This run uses the IHP SG13G2 PDK with a modified .lib file. The gates' delay, capacitance and power values were changed, so the results differ from those of the original IHP SG13G2. The other PDK files (.lef, .gds, wire RC) are unchanged.

[config.mk]
export PLATFORM = ihp-sg13g2
export DESIGN_NAME = run_director_flat
export DESIGN_NICKNAME = d
export VERILOG_FILES = /design/src/rtl/run_director_if.sv /design/src/rtl/run_director.sv /design/src/flat_wrapper.sv
export SDC_FILE = /design/constraint.sdc
export NUM_CORES = 1
export LEC_CHECK = 0
export ABC_AREA = 1
export BUFFER_PORTS_ARGS = -buffer_cell sg13g2_buf_1
export CORE_UTILIZATION = 53
export CTS_CLUSTER_DIAMETER = 30
export DETAILED_ROUTE_END_ITERATION = 8
export LIB_FILES = /design/modified/sg13g2_stdcell_typ_1p20V_25C.lib
export PLACE_DENSITY = 0.85
export SLEW_MARGIN = 20
export SYNTH_ARGS = -nofsm -noshare
export SYNTH_HDL_FRONTEND = slang
export SYNTH_SLANG_ARGS = --single-unit
[constraint.sdc]
create_clock -name clk -period 1.58 [get_ports clk]
set_input_delay 0.079 -clock clk [delete_from_list [all_inputs] [get_ports clk]]
set_output_delay 0.079 -clock clk [all_outputs]
set_load 0.005 [all_outputs]
[src/rtl/run_director_if.sv]
// Connection bundle between the game top level and the run director.
// The game side is the master (strobes, buttons, collisions); the director is the slave.
interface run_director_if #(
    parameter int LANES   = 3,
    parameter int OFS_W   = 12,
    parameter int SCORE_W = 16,
    parameter int LIVES   = 3
);
    localparam int LANE_W  = (LANES > 1) ? $clog2(LANES) : 1;
    localparam int LIVES_W = $clog2(LIVES + 1);

    logic               frame_tick;
    logic               btn_left;
    logic               btn_right;
    logic               coin_hit;
    logic               obstacle_hit;

    logic [2:0]         state_o;
    logic [OFS_W-1:0]   logo_voffset;
    logic [OFS_W-1:0]   player_voffset;
    logic [OFS_W-1:0]   player_hoffset;
    logic [LANE_W-1:0]  lane;
    logic               spawn_en;
    logic               invuln;
    logic [SCORE_W-1:0] score;
    logic [LIVES_W-1:0] lives;
    logic               game_over;

    modport master (
        output frame_tick, btn_left, btn_right, coin_hit, obstacle_hit,
        input  state_o, logo_voffset, player_voffset, player_hoffset, lane,
               spawn_en, invuln, score, lives, game_over
    );

    modport slave (
        input  frame_tick, btn_left, btn_right, coin_hit, obstacle_hit,
        output state_o, logo_voffset, player_voffset, player_hoffset, lane,
               spawn_en, invuln, score, lives, game_over
    );
endinterface

[src/rtl/run_director.sv]
// Frame-paced sequencer for the runner game: intro animation, lane control, score,
// lives and game-over/restart, all advancing only on the frame_tick strobe.
module run_director #(
    parameter int LANES         = 3,
    parameter int LANE_PITCH    = 100,
    parameter int OFS_W         = 12,
    parameter int COUNTDOWN     = 5,
    parameter int LOGO_STEP     = 30,
    parameter int LOGO_END      = 640,
    parameter int PLAYER_START  = 180,
    parameter int PLAYER_STEP   = 20,
    parameter int PLAYER_END    = 50,
    parameter int LIVES         = 3,
    parameter int INVULN_FRAMES = 60,
    parameter int SCORE_W       = 16
) (
    input  logic          clk,
    input  logic          rst,
    run_director_if.slave bus
);
    localparam int LANE_W  = (LANES > 1) ? $clog2(LANES) : 1;
    localparam int LIVES_W = $clog2(LIVES + 1);
    localparam int CD_W    = (COUNTDOWN > 0) ? $clog2(COUNTDOWN + 1) : 1;
    localparam int IMM_W   = (INVULN_FRAMES > 0) ? $clog2(INVULN_FRAMES + 1) : 1;
    localparam int CENTER  = (LANES - 1) / 2;

    localparam logic [OFS_W-1:0]   LOGO_STEP_V    = OFS_W'(LOGO_STEP);
    localparam logic [OFS_W-1:0]   LOGO_END_V     = OFS_W'(LOGO_END);
    localparam logic [OFS_W-1:0]   PLAYER_START_V = OFS_W'(PLAYER_START);
    localparam logic [OFS_W-1:0]   PLAYER_STEP_V  = OFS_W'(PLAYER_STEP);
    localparam logic [OFS_W-1:0]   PLAYER_END_V   = OFS_W'(PLAYER_END);
    localparam logic [LANE_W-1:0]  LANE_CENTER_V  = LANE_W'(CENTER);
    localparam logic [LANE_W-1:0]  LANE_MAX_V     = LANE_W'(LANES - 1);
    localparam logic [LIVES_W-1:0] LIVES_V        = LIVES_W'(LIVES);
    localparam logic [CD_W-1:0]    COUNTDOWN_V    = CD_W'(COUNTDOWN);
    localparam logic [IMM_W-1:0]   INVULN_V       = IMM_W'(INVULN_FRAMES);

    if (LOGO_END + LOGO_STEP >= 2 ** OFS_W) begin : g_bad_logo
        $error("run_director: LOGO_END + LOGO_STEP does not fit in OFS_W bits");
    end
    if (PLAYER_START >= 2 ** OFS_W) begin : g_bad_player
        $error("run_director: PLAYER_START does not fit in OFS_W bits");
    end
    if (LANES < 2 || LIVES < 1) begin : g_bad_counts
        $error("run_director: need LANES >= 2 and LIVES >= 1");
    end

    typedef enum logic [2:0] {
        S_INIT      = 3'd0,
        S_COUNTDOWN = 3'd1,
        S_LOGO_OUT  = 3'd2,
        S_PLAYER_IN = 3'd3,
        S_PLAY      = 3'd4,
        S_GAME_OVER = 3'd5
    } state_t;

    state_t             state_q, state_d;
    logic [CD_W-1:0]    cd_q, cd_d;
    logic [OFS_W-1:0]   logo_q, logo_d;
    logic [OFS_W-1:0]   player_q, player_d;
    logic [LANE_W-1:0]  lane_q, lane_d;
    logic [SCORE_W-1:0] score_q, score_d;
    logic [LIVES_W-1:0] lives_q, lives_d;
    logic [IMM_W-1:0]   imm_q, imm_d;
    logic               pend_l_q, pend_r_q, pend_c_q, pend_o_q;
    logic               pend_l_d, pend_r_d, pend_c_d, pend_o_d;
    logic               btn_l_prev_q, btn_r_prev_q;
    logic               take_l, take_r, take_c, take_o;

    // An event arriving in the tick cycle itself is folded into that tick rather than lost.
    assign take_l = pend_l_q | (bus.btn_left  & ~btn_l_prev_q);
    assign take_r = pend_r_q | (bus.btn_right & ~btn_r_prev_q);
    assign take_c = pend_c_q | bus.coin_hit;
    assign take_o = pend_o_q | bus.obstacle_hit;

    always_ff @(posedge clk) begin
        btn_l_prev_q <= bus.btn_left;
        btn_r_prev_q <= bus.btn_right;
        if (rst) begin
            state_q  <= S_INIT;
            cd_q     <= COUNTDOWN_V;
            logo_q   <= '0;
            player_q <= PLAYER_START_V;
            lane_q   <= LANE_CENTER_V;
            score_q  <= '0;
            lives_q  <= LIVES_V;
            imm_q    <= '0;
            pend_l_q <= 1'b0;
            pend_r_q <= 1'b0;
            pend_c_q <= 1'b0;
            pend_o_q <= 1'b0;
        end else begin
            state_q  <= state_d;
            cd_q     <= cd_d;
            logo_q   <= logo_d;
            player_q <= player_d;
            lane_q   <= lane_d;
            score_q  <= score_d;
            lives_q  <= lives_d;
            imm_q    <= imm_d;
            pend_l_q <= pend_l_d;
            pend_r_q <= pend_r_d;
            pend_c_q <= pend_c_d;
            pend_o_q <= pend_o_d;
        end
    end

    always_comb begin
        state_d  = state_q;
        cd_d     = cd_q;
        logo_d   = logo_q;
        player_d = player_q;
        lane_d   = lane_q;
        score_d  = score_q;
        lives_d  = lives_q;
        imm_d    = imm_q;
        pend_l_d = take_l;
        pend_r_d = take_r;
        pend_c_d = take_c;
        pend_o_d = take_o;

        if (bus.frame_tick) begin
            // Every tick consumes the pending flags, whether or not the state acts on them.
            pend_l_d = 1'b0;
            pend_r_d = 1'b0;
            pend_c_d = 1'b0;
            pend_o_d = 1'b0;
            case (state_q)
                S_INIT: state_d = S_COUNTDOWN;
                S_COUNTDOWN: begin
                    if (cd_q != '0) cd_d = cd_q - CD_W'(1);
                    else            state_d = S_LOGO_OUT;
                end
                S_LOGO_OUT: begin
                    if (logo_q < LOGO_END_V) logo_d = logo_q + LOGO_STEP_V;
                    else                     state_d = S_PLAYER_IN;
                end
                S_PLAYER_IN: begin
                    if (player_q > PLAYER_END_V) player_d = player_q - PLAYER_STEP_V;
                    else                         state_d = S_PLAY;
                end
                S_PLAY: begin
                    if (take_l && !take_r && lane_q != '0)
                        lane_d = lane_q - LANE_W'(1);
                    else if (take_r && !take_l && lane_q != LANE_MAX_V)
                        lane_d = lane_q + LANE_W'(1);
                    if (take_c && score_q != '1)
                        score_d = score_q + SCORE_W'(1);
                    // A hit during immunity is dropped and the immunity keeps counting down.
                    if (take_o && imm_q == '0) begin
                        lives_d = lives_q - LIVES_W'(1);
                        if (lives_q == LIVES_W'(1)) state_d = S_GAME_OVER;
                        else                        imm_d = INVULN_V;
                    end else if (imm_q != '0) begin
                        imm_d = imm_q - IMM_W'(1);
                    end
                end
                S_GAME_OVER: begin
                    if (take_l || take_r) begin
                        state_d  = S_INIT;
                        cd_d     = COUNTDOWN_V;
                        logo_d   = '0;
                        player_d = PLAYER_START_V;
                        lane_d   = LANE_CENTER_V;
                        score_d  = '0;
                        lives_d  = LIVES_V;
                        imm_d    = '0;
                    end
                end
                default: state_d = S_INIT;
            endcase
        end
    end

    assign bus.state_o        = state_q;
    assign bus.logo_voffset   = logo_q;
    assign bus.player_voffset = player_q;
    assign bus.player_hoffset = OFS_W'((int'(lane_q) - CENTER) * LANE_PITCH);
    assign bus.lane           = lane_q;
    assign bus.spawn_en       = (state_q == S_PLAY);
    assign bus.invuln         = (imm_q != '0);
    assign bus.score          = score_q;
    assign bus.lives          = lives_q;
    assign bus.game_over      = (state_q == S_GAME_OVER);
endmodule

[src/flat_wrapper.sv]
// flat-port wrapper written by rule: the top's interface ports become plain ports
module run_director_flat 
#(
    parameter int LANES         = 3,
    parameter int LANE_PITCH    = 100,
    parameter int OFS_W         = 12,
    parameter int COUNTDOWN     = 5,
    parameter int LOGO_STEP     = 30,
    parameter int LOGO_END      = 640,
    parameter int PLAYER_START  = 180,
    parameter int PLAYER_STEP   = 20,
    parameter int PLAYER_END    = 50,
    parameter int LIVES         = 3,
    parameter int INVULN_FRAMES = 60,
    parameter int SCORE_W       = 16
)
  (clk, rst, bus_frame_tick, bus_btn_left, bus_btn_right, bus_coin_hit, bus_obstacle_hit, bus_state_o, bus_logo_voffset, bus_player_voffset, bus_player_hoffset, bus_lane, bus_spawn_en, bus_invuln, bus_score, bus_lives, bus_game_over);
  run_director_if #(.LANES(LANES), .OFS_W(OFS_W), .SCORE_W(SCORE_W), .LIVES(LIVES)) bus_i ();
  input  logic clk;
  input  logic rst;
  input wire logic [$bits(bus_i.frame_tick)-1:0] bus_frame_tick;
  input wire logic [$bits(bus_i.btn_left)-1:0] bus_btn_left;
  input wire logic [$bits(bus_i.btn_right)-1:0] bus_btn_right;
  input wire logic [$bits(bus_i.coin_hit)-1:0] bus_coin_hit;
  input wire logic [$bits(bus_i.obstacle_hit)-1:0] bus_obstacle_hit;
  output wire logic [$bits(bus_i.state_o)-1:0] bus_state_o;
  output wire logic [$bits(bus_i.logo_voffset)-1:0] bus_logo_voffset;
  output wire logic [$bits(bus_i.player_voffset)-1:0] bus_player_voffset;
  output wire logic [$bits(bus_i.player_hoffset)-1:0] bus_player_hoffset;
  output wire logic [$bits(bus_i.lane)-1:0] bus_lane;
  output wire logic [$bits(bus_i.spawn_en)-1:0] bus_spawn_en;
  output wire logic [$bits(bus_i.invuln)-1:0] bus_invuln;
  output wire logic [$bits(bus_i.score)-1:0] bus_score;
  output wire logic [$bits(bus_i.lives)-1:0] bus_lives;
  output wire logic [$bits(bus_i.game_over)-1:0] bus_game_over;
  assign bus_i.frame_tick = bus_frame_tick;
  assign bus_i.btn_left = bus_btn_left;
  assign bus_i.btn_right = bus_btn_right;
  assign bus_i.coin_hit = bus_coin_hit;
  assign bus_i.obstacle_hit = bus_obstacle_hit;
  assign bus_state_o = bus_i.state_o;
  assign bus_logo_voffset = bus_i.logo_voffset;
  assign bus_player_voffset = bus_i.player_voffset;
  assign bus_player_hoffset = bus_i.player_hoffset;
  assign bus_lane = bus_i.lane;
  assign bus_spawn_en = bus_i.spawn_en;
  assign bus_invuln = bus_i.invuln;
  assign bus_score = bus_i.score;
  assign bus_lives = bus_i.lives;
  assign bus_game_over = bus_i.game_over;
  run_director #(.LANES(LANES), .LANE_PITCH(LANE_PITCH), .OFS_W(OFS_W), .COUNTDOWN(COUNTDOWN), .LOGO_STEP(LOGO_STEP), .LOGO_END(LOGO_END), .PLAYER_START(PLAYER_START), .PLAYER_STEP(PLAYER_STEP), .PLAYER_END(PLAYER_END), .LIVES(LIVES), .INVULN_FRAMES(INVULN_FRAMES), .SCORE_W(SCORE_W)) u_core (.clk(clk), .rst(rst), .bus(bus_i));
endmodule
[ihp-sg13g2_excerpts/config.mk]
# From ihp-sg13g2/config.mk (excerpt)
# The design's config.mk overrides what is set with ?=.
export DONT_USE_CELLS += \
sg13g2_lgcp_1 \
sg13g2_sighold \
sg13g2_slgcp_1 \
sg13g2_dfrbp_2
export MIN_ROUTING_LAYER    ?= Metal2
export MAX_ROUTING_LAYER    ?= Metal5
[ihp-sg13g2_excerpts/tech.lef]
# From ihp-sg13g2/lef/sg13g2_tech.lef (excerpt)
LAYER Metal1
  TYPE ROUTING ;
  DIRECTION HORIZONTAL ;
  PITCH 0.42 ;
  WIDTH 0.16 ;
END Metal1
LAYER Metal2
  TYPE ROUTING ;
  DIRECTION VERTICAL ;
  PITCH 0.48 ;
  WIDTH 0.20 ;
END Metal2
LAYER Metal3
  TYPE ROUTING ;
  DIRECTION HORIZONTAL ;
  PITCH 0.42 ;
  WIDTH 0.20 ;
END Metal3
LAYER Metal4
  TYPE ROUTING ;
  DIRECTION VERTICAL ;
  PITCH 0.48 ;
  WIDTH 0.20 ;
END Metal4
LAYER Metal5
  TYPE ROUTING ;
  DIRECTION HORIZONTAL ;
  PITCH 0.42 ;
  WIDTH 0.20 ;
END Metal5
# From ihp-sg13g2/lef/sg13g2_stdcell.lef (excerpt)
SITE CoreSite
  CLASS CORE ;
  SIZE 0.48 BY 3.78 ;
END CoreSite
[ihp-sg13g2_excerpts/setRC.tcl]
# From ihp-sg13g2/setRC.tcl (excerpt)
# Resistance in kohm and capacitance in pF, per um of wire. Final timing uses extracted values instead.
set_layer_rc -layer Metal2 -resistance 2.53519E-03 -capacitance 1.69121E-04
set_layer_rc -layer Metal3 -resistance 1.54329E-03 -capacitance 1.82832E-04
set_layer_rc -layer Metal4 -resistance 6.31424E-04 -capacitance 1.66454E-04
set_layer_rc -layer Metal5 -resistance 6.84051E-04 -capacitance 8.57431E-05
set_wire_rc -signal -resistance 2.07259E-03 -capacitance 1.73072E-04
set_wire_rc -clock -resistance 2.48603E-03 -capacitance 1.44812E-04
[ihp-sg13g2_excerpts/modified/cells.lib]
/* modified .lib: these are not the original PDK's values */
/* Excerpt of the modified library that the flow read. Cells: for some kinds of gate, the type with
   the most instances after synthesis of run 1. Some cells of the worst setup path after synthesis
   of run 1 are included. Delay tables are given for some arcs of that path, cut to the rows and
   columns near its slews and loads. The other tables are samples, cut to their first index points.
   Everything else is left out. */
/* /design/modified/sg13g2_stdcell_typ_1p20V_25C.lib (modified) */
library (sg13g2_stdcell_typ_1p20V_25C) {
  delay_model : table_lookup;
  capacitive_load_unit (1,pf);
  leakage_power_unit : "1pW";
  time_unit : "1ns";
  voltage_unit : "1V";
  nom_voltage : 1.2;
  power_lut_template (POWER_7x7ds1) {
    variable_1 : input_transition_time;
    variable_2 : total_output_net_capacitance;
  }
  lu_table_template (TIMING_DELAY_7x7ds1) {
    variable_1 : input_net_transition;
    variable_2 : total_output_net_capacitance;
  }
  power_lut_template (passive_POWER_7x1ds1) {
    variable_1 : input_transition_time;
  }
  cell (sg13g2_a21oi_1) {
    area : 9.072;
    cell_leakage_power : 196.9;
    pin (Y) {
      direction : "output";
      function : "!((A1*A2)+B1)";
      timing () {
        related_pin : "A1";
        timing_sense : negative_unate;
        timing_type : combinational;
        cell_rise (TIMING_DELAY_7x7ds1) {
          index_1 ("0.0186, 0.0966, 0.174");
          index_2 ("0.001, 0.0234, 0.039");
          values ( \
            "0.041281, 0.157259, 0.236488", \
            "0.0639301, 0.185823, 0.265425", \
            "0.0763282, 0.209838, 0.290453" \
          );
        }
      }
    }
    pin (A1) {
      direction : "input";
      capacitance : 0.00241114;
    }
    pin (A2) {
      direction : "input";
      capacitance : 0.00243959;
    }
    pin (B1) {
      direction : "input";
      capacitance : 0.00230263;
    }
  }
  cell (sg13g2_and3_1) {
    area : 12.7008;
    cell_leakage_power : 218.526;
    pin (X) {
      direction : "output";
      function : "(A*B*C)";
      timing () {
        related_pin : "A";
        timing_sense : positive_unate;
        timing_type : combinational;
        cell_rise (TIMING_DELAY_7x7ds1) {
          index_1 ("0.0186, 0.0966, 0.174");
          index_2 ("0.001, 0.0234");
          values ( \
            "0.0952944, 0.175438", \
            "0.129002, 0.209687", \
            "0.15354, 0.235852" \
          );
        }
      }
    }
    pin (A) {
      direction : "input";
      capacitance : 0.00205393;
    }
    pin (B) {
      direction : "input";
      capacitance : 0.00203667;
    }
    pin (C) {
      direction : "input";
      capacitance : 0.00204321;
    }
  }
  cell (sg13g2_buf_1) {
    area : 7.2576;
    cell_leakage_power : 183.126;
    pin (X) {
      direction : "output";
      function : "A";
    }
    pin (A) {
      direction : "input";
      capacitance : 0.00233129;
    }
  }
  cell (sg13g2_buf_8) {
    area : 23.5872;
    pin (X) {
      direction : "output";
      function : "A";
      timing () {
        related_pin : "A";
        timing_sense : positive_unate;
        timing_type : combinational;
        cell_rise (TIMING_DELAY_7x7ds1) {
          index_1 ("0.0186, 0.0966");
          index_2 ("0.001, 0.1872");
          values ( \
            "0.0419028, 0.0965332", \
            "0.0702589, 0.125771" \
          );
        }
      }
    }
    pin (A) {
      direction : "input";
      capacitance : 0.00882275;
    }
  }
  cell (sg13g2_dfrbpq_1) {
    area : 48.9888;
    cell_leakage_power : 975.086;
    pin (Q) {
      direction : "output";
      function : "IQ";
      timing () {
        related_pin : "CLK";
        timing_sense : non_unate;
        timing_type : rising_edge;
        cell_rise (TIMING_DELAY_7x7ds1) {
          index_1 ("0.0186, 0.0966");
          index_2 ("0.001, 0.0234");
          values ( \
            "0.157875, 0.223772", \
            "0.195822, 0.262299" \
          );
        }
      }
    }
    pin (CLK) {
      direction : "input";
      capacitance : 0.00299125;
      internal_power () {
        rise_power (passive_POWER_7x1ds1) {
          index_1 ("0.0186, 0.0966, 0.174");
          values ( \
            "0.013698, 0.013219, 0.0132518" \
          );
        }
      }
    }
    pin (D) {
      direction : "input";
      capacitance : 0.00153319;
    }
    pin (RESET_B) {
      direction : "input";
      capacitance : 0.00549359;
    }
    ff (IQ,IQN) {
      clear : "RESET_B'";
      clocked_on : "CLK";
      next_state : "D";
    }
  }
  cell (sg13g2_inv_1) {
    area : 5.4432;
    cell_leakage_power : 123.486;
    pin (Y) {
      direction : "output";
      function : "!(A)";
      internal_power () {
        related_pin : "A";
        rise_power (POWER_7x7ds1) {
          index_1 ("0.0186, 0.0966");
          index_2 ("0.001, 0.0234");
          values ( \
            "0.00171576, 0.00220636", \
            "0.00171525, 0.00193326" \
          );
        }
      }
    }
    pin (A) {
      direction : "input";
      capacitance : 0.00275275;
    }
  }
  cell (sg13g2_inv_2) {
    area : 7.2576;
    pin (Y) {
      direction : "output";
      function : "!(A)";
      timing () {
        related_pin : "A";
        timing_sense : negative_unate;
        timing_type : combinational;
        cell_fall (TIMING_DELAY_7x7ds1) {
          index_1 ("0.0966, 0.174");
          index_2 ("0.001, 0.0468, 0.078");
          values ( \
            "0.0270323, 0.0926267, 0.122482", \
            "0.0339401, 0.11944, 0.154533" \
          );
        }
      }
    }
    pin (A) {
      direction : "input";
      capacitance : 0.00544788;
    }
  }
  cell (sg13g2_nand2_1) {
    area : 7.2576;
    cell_leakage_power : 150.304;
    pin (Y) {
      direction : "output";
      function : "!(A*B)";
    }
    pin (A) {
      direction : "input";
      capacitance : 0.00331882;
    }
    pin (B) {
      direction : "input";
      capacitance : 0.00342484;
    }
  }
  cell (sg13g2_nand2_2) {
    area : 10.8864;
    pin (Y) {
      direction : "output";
      function : "!(A*B)";
      timing () {
        related_pin : "A";
        timing_sense : negative_unate;
        timing_type : combinational;
        cell_fall (TIMING_DELAY_7x7ds1) {
          index_1 ("0.0186, 0.0966");
          index_2 ("0.001, 0.0468, 0.078");
          values ( \
            "0.0313677, 0.14519, 0.220333", \
            "0.0549905, 0.19197, 0.268026" \
          );
        }
      }
    }
    pin (A) {
      direction : "input";
      capacitance : 0.00643036;
    }
    pin (B) {
      direction : "input";
      capacitance : 0.0065701;
    }
  }
  cell (sg13g2_nor2_1) {
    area : 7.2576;
    cell_leakage_power : 107.801;
    pin (Y) {
      direction : "output";
      function : "!(A+B)";
      internal_power () {
        related_pin : "B";
        rise_power (POWER_7x7ds1) {
          index_1 ("0.0186, 0.0966");
          index_2 ("0.001, 0.0234, 0.039");
          values ( \
            "0.00148145, 0.00175854, 0.0017602", \
            "0.00142613, 0.00159055, 0.00161411" \
          );
        }
      }
    }
    pin (A) {
      direction : "input";
      capacitance : 0.00304068;
    }
    pin (B) {
      direction : "input";
      capacitance : 0.00291906;
    }
  }
  cell (sg13g2_nor4_2) {
    area : 21.7728;
    pin (Y) {
      direction : "output";
      function : "!(A+B+C+D)";
      timing () {
        related_pin : "D";
        timing_sense : negative_unate;
        timing_type : combinational;
        cell_rise (TIMING_DELAY_7x7ds1) {
          index_1 ("0.0186, 0.0966");
          index_2 ("0.001, 0.0468");
          values ( \
            "0.0404728, 0.220944", \
            "0.0562492, 0.237595" \
          );
        }
      }
    }
    pin (A) {
      direction : "input";
      capacitance : 0.00575888;
    }
    pin (B) {
      direction : "input";
      capacitance : 0.00571716;
    }
    pin (C) {
      direction : "input";
      capacitance : 0.00567206;
    }
    pin (D) {
      direction : "input";
      capacitance : 0.00553397;
    }
  }
  cell (sg13g2_o21ai_1) {
    area : 9.072;
    cell_leakage_power : 149.435;
    pin (Y) {
      direction : "output";
      function : "!((A1+A2)*B1)";
      timing () {
        related_pin : "A1";
        timing_sense : negative_unate;
        timing_type : combinational;
        cell_rise (TIMING_DELAY_7x7ds1) {
          index_1 ("0.0186, 0.0966, 0.174");
          index_2 ("0.001, 0.0234, 0.039");
          values ( \
            "0.0574837, 0.192319, 0.284646", \
            "0.0819995, 0.220188, 0.312758", \
            "0.0979402, 0.244038, 0.336947" \
          );
        }
      }
    }
    pin (A1) {
      direction : "input";
      capacitance : 0.00337155;
    }
    pin (A2) {
      direction : "input";
      capacitance : 0.0033406;
    }
    pin (B1) {
      direction : "input";
      capacitance : 0.00320963;
    }
  }
  cell (sg13g2_or2_1) {
    area : 9.072;
    cell_leakage_power : 249.322;
    pin (X) {
      direction : "output";
      function : "(A+B)";
      timing () {
        related_pin : "A";
        timing_sense : positive_unate;
        timing_type : combinational;
        cell_rise (TIMING_DELAY_7x7ds1) {
          index_1 ("0.0186, 0.0966");
          index_2 ("0.001, 0.0234");
          values ( \
            "0.0377657, 0.0819685", \
            "0.0626654, 0.107219" \
          );
        }
      }
    }
    pin (A) {
      direction : "input";
      capacitance : 0.00249344;
    }
    pin (B) {
      direction : "input";
      capacitance : 0.00232009;
    }
  }
  cell (sg13g2_tiehi) {
    area : 7.2576;
    cell_leakage_power : 132.971;
    pin (L_HI) {
      direction : "output";
      function : "1";
    }
  }
  cell (sg13g2_xnor2_1) {
    area : 14.5152;
    cell_leakage_power : 225.93;
    pin (Y) {
      direction : "output";
      function : "!(A^B)";
      timing () {
        related_pin : "A";
        timing_sense : non_unate;
        timing_type : combinational;
        cell_rise (TIMING_DELAY_7x7ds1) {
          index_1 ("0.0186, 0.0966");
          index_2 ("0.001, 0.0234, 0.039");
          values ( \
            "0.0467806, 0.160317, 0.237658", \
            "0.0704665, 0.187981, 0.265636" \
          );
        }
      }
    }
    pin (A) {
      direction : "input";
      capacitance : 0.00466609;
    }
    pin (B) {
      direction : "input";
      capacitance : 0.0042233;
    }
  }
}
The following results are with the modified .lib, not the original.
; ---- Yosys cells after proc, flatten, opt, wreduce, memory -nomap -nowiden
; Cells that the tools add are included.
[op_classes]
n_reduce_logical = 27
n_lt_le_gt_ge = 2
bitwise_logic = 8
eq_ne = 21
mul = 1
add_sub_neg = 9
mux = 31
[ops]
columns = operator, n
row1 = $mux W12, 4
row2 = $pmux W12 S2, 2
row3 = $mul A32 B6 Y10 const B, 1
row4 = $mux W16, 2
row5 = $pmux W16 S2, 1
row6 = $mux W3, 8
row7 = $mux W6, 4
row8 = $reduce_and A4 Y1, 6
row9 = $pmux W3 S6, 1
row10 = $add A16 B1 Y16 const B, 1
row11 = $ne A16 B16 Y1 const B, 1
row12 = $ne A2 B1 Y1 const B, 7
row13 = $add A12 B5 Y12 const B, 1
row14 = $gt A12 B6 Y1 const B, 1
row15 = $lt A12 B10 Y1 const B, 1
row16 = $pmux W6 S2, 1
row17 = $sub A12 B5 Y12 const B, 1
row18 = $mux W2, 5
row19 = $reduce_bool A2 Y1, 5
row20 = $ne A2 B2 Y1 const B, 4
row21 = $pmux W2 S2, 2
row22 = $reduce_and A7 Y1, 1
row23 = $eq A3 B2 Y1 const B, 2
row24 = $eq A3 B3 Y1 const B, 2
row25 = 22 further kinds, 35
[totals]
wordCells = 113
output_inout_bits = 62
reg_bits = 62
inputBits = 7

; ---- Logic depth before layout (Yosys ltp)
; Gate-level depths: netlist of run 1.
[logic_depth]
depth_word = 9
mapped_depth = 17
ltp_nobuf = 17

; ---- Least setup slack after synthesis of run 1
; Ideal clock, no wire load.
[synth_path]
path_kind = reg-to-reg
from = reg u_core.score_q[0] (netlist: u_core.bus.score[0])
to = reg u_core.score_q[4] (netlist: u_core.bus.score[4])
path_stages_with_launch = 16
synth_period_minus_slack_ps = 1218
t_required_ps = 1459
path_slack_ps = 362
path_buffers = 1
arrival_ps = 1097
setup_ps = 121
cell_sequence = dfrbpq_1 > nand2_2 > nor4_2 > inv_2 > nor4_2 > inv_2 > nor4_2 > inv_2 > nor4_2 > inv_2 > nor3_2 > nor2b_2 > nor2b_2 > buf_8 > nor2_2 > nor3_2
[synth_via]
elab_chain_cells = 4
elab_cells_between_ends = 7
cone_classes = add/sub: 1 / eq/ne: 2 / mux: 2 / reduce/logical: 2
[synth_rtl]
columns = element, line
row1 = "start, declared", run_director.sv:62  ; logic [SCORE_W-1:0] score_q, score_d;
row2 = "start signal, assigned", run_director.sv:98  ; score_q <= score_d;
row3 = "parallel branches: the longest is 4 deep, another holds $add A16 B1 Y16", n/a
; Several ways; the timed one is not identified. The select of a mux whose other input is x is not followed.
; A chain may end at the register's enable or synchronous reset.

; ---- Worst setup path after layout of run 1
[layout_path]
from = reg u_core.score_q[1] (netlist: u_core.bus.score[1])
to = reg u_core.score_q[5] (netlist: u_core.bus.score[5])
; The elaborated chain is that of the path after synthesis.

; ---- Cells and area after synthesis of run 1, for the excerpt's cell types
[synth_cells_by_type]
columns = cell, n, area_um2
row1 = inv_1, 101, 549.8
row2 = nor2_1, 93, 675.0
row3 = dfrbpq_1, 59, 2890.3
row4 = a21oi_1, 36, 326.6
row5 = buf_1, 14, 101.6
row6 = inv_2, 5, 36.3
row7 = buf_8, 4, 94.3
row8 = nor4_2, 4, 87.1
row9 = and3_1, 4, 50.8
row10 = nand2_1, 3, 21.8
row11 = xnor2_1, 1, 14.5
row12 = nand2_2, 1, 10.9
row13 = o21ai_1, 1, 9.1
row14 = or2_1, 1, 9.1
row15 = tiehi, 1, 7.3
row16 = types not in the excerpt (16), 126, 1284.3
row17 = all cells, 454, 6168.7

; ---- Cell delays on the worst setup path before layout of run 1
; Ideal clock, no wire load.
[synth_launch]
path_kind = reg-to-reg
launch_clock_arrival_ns = 0.0000
[synth_arcs]
columns = cell, arc, edges, in_slew_ns, fanout, output_load_pF, arc_delay_ns, out_arrival_ns
row1 = dfrbpq_1, CLK->Q, rise->rise, 0.0000, 5, 0.0205, 0.2062, 0.2062
row2 = nand2_2, A->Y, rise->fall, 0.0930, 4, 0.0137, 0.0917, 0.2978
row3 = nor4_2, D->Y, fall->rise, 0.0726, 3, 0.0116, 0.0931, 0.3909
row4 = inv_2, A->Y, rise->fall, 0.1048, 3, 0.0110, 0.0426, 0.4335
row5 = nor4_2, D->Y, fall->rise, 0.0296, 3, 0.0116, 0.0843, 0.5178
row6 = inv_2, A->Y, rise->fall, 0.1027, 3, 0.0110, 0.0423, 0.5601
row7 = nor4_2, D->Y, fall->rise, 0.0293, 3, 0.0116, 0.0842, 0.6443
row8 = inv_2, A->Y, rise->fall, 0.1027, 3, 0.0110, 0.0423, 0.6866
row9 = nor4_2, D->Y, fall->rise, 0.0293, 3, 0.0108, 0.0814, 0.7680
row10 = inv_2, A->Y, rise->fall, 0.0990, 2, 0.0082, 0.0377, 0.8057
row11 = nor3_2, C->Y, fall->rise, 0.0257, 1, 0.0058, 0.0457, 0.8514
row12 = nor2b_2, A->Y, rise->fall, 0.0479, 5, 0.0226, 0.0381, 0.8895
row13 = nor2b_2, A->Y, fall->rise, 0.0341, 7, 0.0270, 0.0739, 0.9634
row14 = buf_8, A->X, rise->rise, 0.0835, 10, 0.0575, 0.0823, 1.0457
row15 = nor2_2, B->Y, rise->fall, 0.0331, 1, 0.0054, 0.0192, 1.0648
row16 = nor3_2, C->Y, fall->rise, 0.0195, 1, 0.0015, 0.0318, 1.0966
[synth_path_end]
arrival_ns = 1.0966
t_required_ns = 1.4589
path_slack_ns = 0.3622

The following results are with the modified .lib, not the original.
==> run metrics, run 1 <==
Metal3 routed WL=~4400 um; remaining global-route overflow=0; deepest clock path buffer count=2; Wirelength per Cell=between 15 and 20 um; global-route wire length before repair=roughly 18000 um; HP Class=input port to flop; share of cells above drive strength 1=0.0894; sequential area share after synthesis=0.469; DRC violations left=0; total negative slack=0 ps; Clk pwr share=0.208; Req. time, crit path=~1700 ps; CP peak stage delay=220 ps; Vias/cell=around 5.2; initial core utilization=0.542; CP Cell Sequence=nand2_2 > nor4_2 > inv_2 > nor4_2 > inv_2 > nor4_2 > inv_2 > nor4_2 > inv_2 > nor3_2 > nor2b_2 > nor2b_2 > buf_2 > nor2_1 > nor3_1; Max-Slew Margin vs Limit=0.912; Die ar.=between 20000 and 25000 um^2; FP Rows=28; most frequent cells in the layout=106 x inv_1, 93 x nor2_1, 80 x buf_1; final wirelength=between 10000 and 15000 um; worst path bufs/invs=5; Syn Inst Count=454; Tmin final=approximately 1400 ps; WP data arrival=about 1600 ps; Hold Crit Endpoint=u_core.pend_r_q; Top Family by Delay on Critical Path=simple AND/OR/NAND/NOR gates; Hold Crit Start=bus_frame_tick; Top Metal Used=Metal4; Seq pwr share=0.617; Max Cap Violations=0; CP max-delay cell=dfrbpq_1; sw frac=0.236; initial antenna violation count=0; height of the die=between 100 and 150 um; total number of vias=between 3000 and 4000; HPWL Detailed=9360 um; Ant. Diodes=0; unrepaired setup endpoints after global routing=false; Clock Tree Root=buf_4; worst skew pair latency=around 240 ps; Max FO, Critical Path=7; pwr/cell area=around 630 nW/um^2; Syn Area/Cell=around 14 um^2; Cell Int Power=approximately 3.6 mW; Reg2Reg Launch Point=u_core.bus.score[1]; Final period util=0.914; Detailed Routing Iterations Pass 1=4; max-fanout violation count=1; Setup crit end kind=flop; Worst IR Drop VDD=roughly 0.010 V; num ports=69; flop-to-flop setup slack=between 100 and 150 ps; Clock Skew=about 2.9 ps; Synth cell types=31; Finished Layout Cells=roughly 600; outcome=finished, violations left; NetSw=about 1.1 mW; Placed Instances=between 500 and 600; worst r2r path cells=15; Synth-to-Final Area Change=21.4%; CTS tree=done; H-tree depth reported by CTS=4; worst r2r dst=u_core.bus.score[5]; DRT Metal2 WL=6750 um; total CTS buffers=17; YS warnings=1; total track usage=0.0810; Clock Sinks=59; Synth Register Bits=between 50 and 60; vias in the first global route=around 3000; failing checks=fanout limit; crit start category=flop; Slew @ Worst Pin=between 200 and 250 ps; final setup violation count=0; Die Wd=~140 um; Peak Freq=between 0.6 and 0.7 GHz; Clock transition at path regs=roughly 20 ps; RePlAce Congestion=a little under 0.5; Mapped Area=6170 um^2; leakage power=between 500 and 600 nW; Final Hold Vio Count=0; # nets final=slightly above 600; largest net degree at the start of global routing=17; final antenna-violating net count=0; Logic pwr share=0.175; Hold Path Depth=4; wire length on Metal4=438 um; most common cell after layout, fill and taps aside=inv_1; tap cell count=0; Final Max Slew Viols=0; core area=roughly 11000 um^2; 1st-iter DRT viols=between 150 and 200; port bufs=63; critical setup path kind=flop to flop
-- power by group through the flow --
stage	clock network [mW]	logic, mW	registers [mW]
3_5_place_dp	0	0.812	2.92
5_1_grt	1.09	0.943	2.93
3_3_place_gp	0	0.776	2.91
4_1_cts	1.01	0.823	2.91
6_report	0.981	0.826	2.91
2_1_floorplan	0	0.575	2.90
-- layout make-up --
cell class	count	area, um^2
Timing Repair Buffer	87	679
Clock inverter	5	27.2
Sequential cell	59	2890
Tie cell	64	464
Clock buffer	17	392
Fill cell	590	3890
Inverter	106	586
Multi-Input combinational cell	266	2450
-- routing by layer --
| metal | up-vias | GRT usage |
|---|---|---|
| Metal4 | 0 | 0 |
| Metal1 | 1696 | - |
| Metal2 | 1375 | 0.226 |
| Metal3 | 86 | 0.111 |
| Metal5 | - | 0 |
-- sequential cells by signal, indices dropped and copies added (netlist names) --
name                       count
u_core.bus.score              16
u_core.bus.logo_voffset       11
u_core.bus.player_voffset     10
u_core.imm_q                   6
u_core.bus.state_o             3
u_core.cd_q                    3
u_core.bus.lane                2
u_core.bus.lives               2
u_core.btn_l_prev_q            1
u_core.btn_r_prev_q            1
u_core.pend_c_q                1
u_core.pend_l_q                1
u_core.pend_o_q                1
u_core.pend_r_q                1
-- through the flow --
stage                     instance area (um^2)   util  power [mW]  hold WS, ps  setup slack [ps]
after floorplan                           6620      -        3.47          112               362
after global placement                    6980  0.613        3.69          159               241
after detailed placement                  6980  0.613        3.74          163               116
after CTS                                 7460  0.656        4.75         15.5               102
after global routing                      7490  0.658        4.96         6.32              8.71
final                                     7490  0.658        4.72         28.6               135
-- worst min-delay path, delay by kind of cell --
family        cells  cell delay, ps
buf+inv           2             100
simple gates      2              50
-- cell families (layout without fill, tap and decap cells) --
kind of cell | after synthesis | in the layout | share of synthesized area
flops | 59 | 59 | 0.469
xor+xnor | 1 | 1 | 0.00235
buf+inv | 127 | 215 | 0.132
simple gates | 219 | 219 | 0.324
compound gates | 46 | 46 | 0.0711
other cells | 2 | 64 | 0.00235
-- Yosys cell counts --
library cell	count	share of area
nand3_1	1	0.0015
nor3_2	11	0.029
nor3_1	62	0.091
nand2_2	1	0.0018
nand4_1	1	0.0018
or2_1	1	0.0015
buf_1	14	0.016
nor2_1	93	0.11
o21ai_1	1	0.0015
nand2_1	3	0.0035
and2_1	1	0.0015
nor2b_1	19	0.028
buf_8	4	0.015
nand2b_1	1	0.0015
inv_1	101	0.089
a22oi_1	7	0.012
buf_2	2	0.0029
nor2b_2	2	0.0041
tiehi	1	0.0012
dfrbpq_1	59	0.47
tielo	1	0.0012
nor4_1	5	0.0088
buf_4	1	0.0024
a21oi_1	36	0.053
xnor2_1	1	0.0024
a221oi_1	1	0.0024
inv_2	5	0.0059
a21o_1	1	0.0021
and3_1	4	0.0082
nor4_2	4	0.014
nor2_2	10	0.018
-- worst max path at each step --
| stage | from | slack (ps) | cells after the start | end |
|---|---|---|---|---|
| 2_1_floorplan | u_core.bus.score[0] | 360 | 15 | u_core.bus.score[4] |
| 3_3_place_gp | u_core.bus.score[0] | 240 | 16 | u_core.bus.score[15] |
| 3_5_place_dp | u_core.bus.score[0] | 120 | 16 | u_core.bus.score[14] |
| 4_1_cts | u_core.bus.score[0] | 100 | 16 | u_core.bus.score[14] |
| 5_1_grt | u_core.bus.score[1] | 9 | 15 | u_core.bus.score[4] |
| 6_report | u_core.bus.score[1] | 140 | 15 | u_core.bus.score[5] |
-- timing repair --
| action | CTS | global route |
|---|---|---|
| hold buffers | 4 | 0 |
| resized for setup | 0 | 2 |
| endpoints found under the hold margin | 4 | 0 |
| setup endpoints to repair | 0 | 13 |
| setup buffers | 0 | 3 |
(Power assumes the default switching activity.)
==> run 2, diff against run 1 <==
Clock period 1.58 ns to 1.65 ns, I/O delays scaled along.
The following results are with the modified .lib, not the original.
==> run metrics, run 2 (synthesized netlist as in run 1, its figures left out) <==
outcome=finished, violations left (unchanged); failing checks=fanout limit (unchanged); CTS tree=done (unchanged); Placed Instances=574 (was 575); RePlAce Congestion=0.483 (was 0.487); Final period util=0.891 (was 0.914); HPWL Detailed=9090 um (was 9360 um); worst path bufs/invs=5 (unchanged); Max FO, Critical Path=7 (unchanged); Req. time, crit path=1780 ps (was 1690 ps); final antenna-violating net count=0 (unchanged); Finished Layout Cells=600 (was 604); 1st-iter DRT viols=162 (was 185); final wirelength=11500 um (was 11600 um); register area=2890 um^2 (about the same); initial core utilization=0.542 (unchanged); num ports=69 (unchanged); Clock Skew=5.49 ps (was 2.90 ps); HP Class=input port to flop (unchanged); Max Cap Violations=0 (unchanged); Final Max Slew Viols=0 (unchanged); unrepaired setup endpoints after global routing=false (unchanged); CP max-delay cell=dfrbpq_1 (unchanged); worst skew pair latency=240 ps (about the same); initial antenna violation count=0 (unchanged); Clock Tree Root=buf_4 (unchanged); Die Wd=143 um (unchanged); Synth-to-Final Area Change=20.8% (was 21.4%); vias in the first global route=3106 (was 2993); Post-DP Area=6960 um^2 (was 6980 um^2); core area=11400 um^2 (unchanged); max reg flops=16 (unchanged); CP Cell Sequence=nand2_2 > nor4_2 > inv_2 > nor4_2 > inv_2 > nor4_2 > inv_2 > nor4_2 > inv_2 > nor3_2 > nor2b_2 > nor2b_2 > buf_1 > nor2b_1 > nor2b_1 > nor2_1 (was nand2_2 > nor4_2 > inv_2 > nor4_2 > inv_2 > nor4_2 > inv_2 > nor4_2 > inv_2 > nor3_2 > nor2b_2 > nor2b_2 > buf_2 > nor2_1 > nor3_1); DRC violations left=0 (unchanged); FP Rows=28 (unchanged); tap cell count=0 (unchanged); Post-CTS Setup Bufs=0 (unchanged); height of the die=143 um (unchanged); deepest clock path buffer count=2 (unchanged); WHS=24.1 ps (was 28.6 ps); Tmin final=1470 ps (was 1440 ps); remaining global-route overflow=0 (unchanged); total track usage=0.0823 (was 0.0810); pwr/cell area=608 nW/um^2 (was 630 nW/um^2); Detailed Routing Iterations Pass 1=4 (unchanged); Multi-input gate area=2450 um^2 (unchanged); most frequent cells in the layout=106 x inv_1, 93 x nor2_1, 78 x buf_1 (was 106 x inv_1, 93 x nor2_1, 80 x buf_1); WP data arrival=1600 ps (was 1560 ps); total negative slack=0 ps (unchanged); global-route wire length before repair=18800 um (was 18500 um); # nets final=604 (was 608); Max-Slew Margin vs Limit=0.903 (was 0.912); max-fanout violation count=1 (unchanged); largest net degree at the start of global routing=17 (unchanged); Vias/cell=5.21 (was 5.23); leakage power=573 nW (was 578 nW); Final Hold Vio Count=0 (unchanged); total CTS buffers=17 (unchanged); Reg2Reg Launch Point=u_core.bus.score[0] (was u_core.bus.score[1]); crit path from=u_core.bus.score[0] (was u_core.bus.score[1]); Ant. Diodes=0 (unchanged); Clock Sinks=59 (unchanged); CP peak stage delay=240 ps (was 220 ps); Slew @ Worst Pin=243 ps (was 220 ps); Clock transition at path regs=20 ps (about the same); critical setup path kind=flop to flop (unchanged); Hold Crit Start=bus_frame_tick (unchanged); fillers=618 (was 590); final setup violation count=0 (unchanged); crit start category=flop (unchanged); Worst IR Drop VDD=0.00725 V (was 0.0103 V); Top Family by Delay on Critical Path=simple AND/OR/NAND/NOR gates (unchanged); most common cell after layout, fill and taps aside=inv_1 (unchanged); cell area after layout=7450 um^2 (was 7490 um^2); Peak Freq=0.680 GHz (was 0.692 GHz); fin util=0.655 (was 0.658); total number of vias=3128 (was 3157); Setup crit end kind=flop (unchanged); Die ar.=20400 um^2 (unchanged); H-tree depth reported by CTS=4 (unchanged); Wirelength per Cell=19.1 um (was 19.2 um); port bufs=63 (unchanged); share of cells above drive strength 1=0.0850 (was 0.0894)
[run 2: changes by cell type in the layout (fill, tap and decap cells not counted)]
cell      before  now
buf_1         80   78
buf_2          2    1
buf_4          2    1
dfrbpq_1      58   59
dfrbpq_2       1    0
[run 2: final timing paths]
| kind | end | slack (ps) | cells after the start |
|---|---|---|---|
| worst max-delay path | u_core.bus.score[14] | 180 | 16 |
| worst min-delay path | u_core.pend_l_q | 20 | 4 |
| worst max register to register | u_core.bus.score[14] | 180 | 16 |
| worst min register to register | u_core.bus.player_voffset[11] | 270 | 2 |
[run 2: stage by stage]
stage / total power [mW] / worst slack, ps
finish: 4.53 / 180
global route: 4.77 / 24.6
CTS: 4.56 / 172
detailed placement: 3.58 / 205
global placement: 3.54 / 322
floorplan: 3.33 / 432
[run 2: worst min-delay path, stage by stage]
cell	delay (ps)
buf_1	50
nor2_1	20
inv_1	50
nor2_1	30
[run 2: final cells by class]
class | count | share of cell area
Sequential cell | 59 | 0.388
Clock buffer | 17 | 0.0526
Clock inverter | 5 | 0.00365
Multi-Input combinational cell | 266 | 0.329
Timing Repair Buffer | 83 | 0.0860
Inverter | 106 | 0.0787
Tie cell | 64 | 0.0623
[run 2: power by group]
group	internal (mW)	switching, mW
Combinational	0.249	0.541
Sequential	2.67	0.112
Clock	0.524	0.428
Total	3.45	1.08
[run 2: repair_timing]
item / in CTS / in global routing
hold endpoints to repair: 4 / 0
gates resized for setup: 0 / 1
hold buffers: 4 / 0
endpoints found under the setup margin: 0 / 7
[run 2: per-layer routing]
metal	vias to the layer above	global-route usage	wire length, um
Metal1	1682	-	-
Metal2	1339	0.221	6430
Metal3	102	0.119	4480
Metal4	5	0.00114	507
Metal5	-	0	33
==> run 3, diff against run 2 <==
Settings changed: CORE_ASPECT_RATIO set to 0.6, REMOVE_ABC_BUFFERS set to 1, SKIP_LAST_GASP set to 1.
The following results are with the modified .lib, not the original.
==> run metrics, run 3 (synthesized netlist as in run 1, its figures left out) <==
height of the die=119 um (was 143 um); Detailed Routing Iterations Pass 1=4 (unchanged); total track usage=0.0835 (was 0.0823); RePlAce Congestion=0.552 (was 0.483); sw frac=0.239 (about the same); 1st-iter DRT viols=197 (was 162); port bufs=63 (unchanged); Slew @ Worst Pin=218 ps (was 243 ps); Setup crit end kind=flop (unchanged); FP Rows=21 (was 28); CTS tree=done (unchanged); register area=2890 um^2 (unchanged); critical setup path kind=flop to flop (unchanged); Clock Skew=2.86 ps (was 5.49 ps); Seq pwr share=0.537 (was 0.615); unrepaired setup endpoints after global routing=false (unchanged); Clk pwr share=0.308 (was 0.210); share of cells above drive strength 1=0.0871 (was 0.0850); WP data arrival=1600 ps (about the same); dpl ws=207 ps (was 205 ps); most common cell after layout, fill and taps aside=inv_1 (unchanged); final setup violation count=0 (unchanged); max reg flops=16 (unchanged); Tmin final=1500 ps (was 1470 ps); Post-DP Area=6960 um^2 (about the same); final wirelength=12200 um (was 11500 um); Final Power=5.19 mW (was 4.53 mW); Ant. Diodes=0 (unchanged); Wirelength per Cell=20.5 um (was 19.1 um); initial core utilization=0.560 (was 0.542); Max-Slew Margin vs Limit=0.913 (was 0.903); deepest clock path buffer count=2 (unchanged); H-tree depth reported by CTS=4 (unchanged); # nets final=601 (was 604); wire length on Metal4=291 um (was 507 um); total CTS buffers=17 (unchanged); Metal3 routed WL=5660 um (was 4480 um); Req. time, crit path=1740 ps (was 1780 ps); Max FO, Critical Path=8 (was 7); DRT Metal2 WL=6260 um (was 6430 um); Reg2Reg Launch Point=u_core.bus.score[0] (unchanged); DRC violations left=0 (unchanged); Final period util=0.912 (was 0.891); Finished Layout Cells=597 (was 600); remaining global-route overflow=0 (unchanged); Multi-input gate area=2450 um^2 (unchanged); crit start category=flop (unchanged); core area=11000 um^2 (was 11400 um^2); final antenna-violating net count=0 (unchanged); Logic pwr share=0.155 (was 0.175); total number of vias=3120 (was 3128); Vias/cell=5.23 (was 5.21); Die ar.=20700 um^2 (was 20400 um^2); Final Hold Vio Count=0 (unchanged); WHS=39.8 ps (was 24.1 ps); pwr/cell area=668 nW/um^2 (was 608 nW/um^2); initial antenna violation count=0 (unchanged); worst skew pair latency=210 ps (was 240 ps); fin util=0.706 (was 0.655); crit path from=u_core.bus.score[0] (unchanged); Peak Freq=0.665 GHz (was 0.680 GHz); Clock Sinks=59 (unchanged); worst setup margin=146 ps (was 180 ps); vias in the first global route=3180 (was 3106); max-fanout violation count=1 (unchanged); Hold Crit Start=bus_coin_hit (was bus_frame_tick); outcome=finished, violations left (unchanged); HPWL Detailed=9330 um (was 9090 um); Final Max Slew Viols=0 (unchanged); num ports=69 (unchanged); Clock Tree Root=buf_8 (was buf_4); tap cell count=0 (unchanged); failing checks=fanout limit (unchanged); Synth-to-Final Area Change=25.9% (was 20.8%); Cell Int Power=3.95 mW (was 3.45 mW); NetSw=1.24 mW (was 1.08 mW); Die Wd=174 um (was 143 um); global-route wire length before repair=19600 um (was 18800 um); most frequent cells in the layout=106 x inv_1, 93 x nor2_1, 76 x buf_1 (was 106 x inv_1, 93 x nor2_1, 78 x buf_1); total negative slack=0 ps (unchanged); Max Cap Violations=0 (unchanged); Placed Instances=573 (was 574); leakage power=510 nW (was 573 nW); largest net degree at the start of global routing=17 (unchanged); Clock transition at path regs=20 ps (about the same); HP Class=input port to flop (unchanged); fillers=518 (was 618); cell area after layout=7770 um^2 (was 7450 um^2); Worst IR Drop VDD=0.00543 V (was 0.00725 V)
## run 3: cell count changes in the layout (fill, tap and decap cells not counted)
cell | before | now
buf_4 | 1 | 0
buf_1 | 78 | 76
buf_16 | 0 | 16
buf_8 | 16 | 1
buf_2 | 1 | 2
dlygate4sd3_1 | 4 | 2
## run 3: layout make-up
class / count / share of cell area
inverters: 106 / 0.0754
flip-flops and latches: 59 / 0.372
repair buffers: 80 / 0.0775
clock inverters: 5 / 0.00350
clock buffers: 17 / 0.0965
multi-input cells: 266 / 0.315
tie cells: 64 / 0.0598
## run 3: metal layers
layer,vias to the layer above,part of all wire,global-route usage
Metal3,73,0.46,0.141
Metal2,1365,0.51,0.201
Metal5,-,0,0
Metal4,0,0.024,0
Metal1,1682,-,-
## run 3: power by group through the flow
stage / Combinational, mW / Clock [mW] / Sequential [mW]
floorplan: 0.510 / 0 / 2.78
CTS: 0.804 / 1.62 / 2.79
global placement: 0.747 / 0 / 2.79
global route: 0.929 / 1.69 / 2.81
finish: 0.807 / 1.60 / 2.79
detailed placement: 0.777 / 0 / 2.80
## run 3: critical path: stages, from the launching register on
cell and delay [ps]:
dfrbpq_1 240, nand2_2 120, nor4_2 120, inv_2 50
nor4_2 100, inv_2 50, nor4_2 90, inv_2 50
nor4_2 110, inv_2 50, nor3_2 60, nor2b_2 50
buf_1 120, nor3_1 120, nor3_2 40
## run 3: repair_timing
item / 4_1_cts / 5_1_grt
setup buffers: 0 / 0
endpoints found under the setup margin: 0 / 3
hold buffers: 2 / 0
gates resized for setup: 0 / 2
endpoints found under the hold margin: 2 / 0
## run 3: path summary, 6_finish.rpt
path | endpoint | slack [ps] | cells past startpoint
worst max-delay path | u_core.bus.score[0] | 150 | 14
worst min register to register | u_core.bus.logo_voffset[7] | 280 | 2
worst max register to register | u_core.bus.score[0] | 150 | 14
worst min-delay path | u_core.pend_c_q | 40 | 3
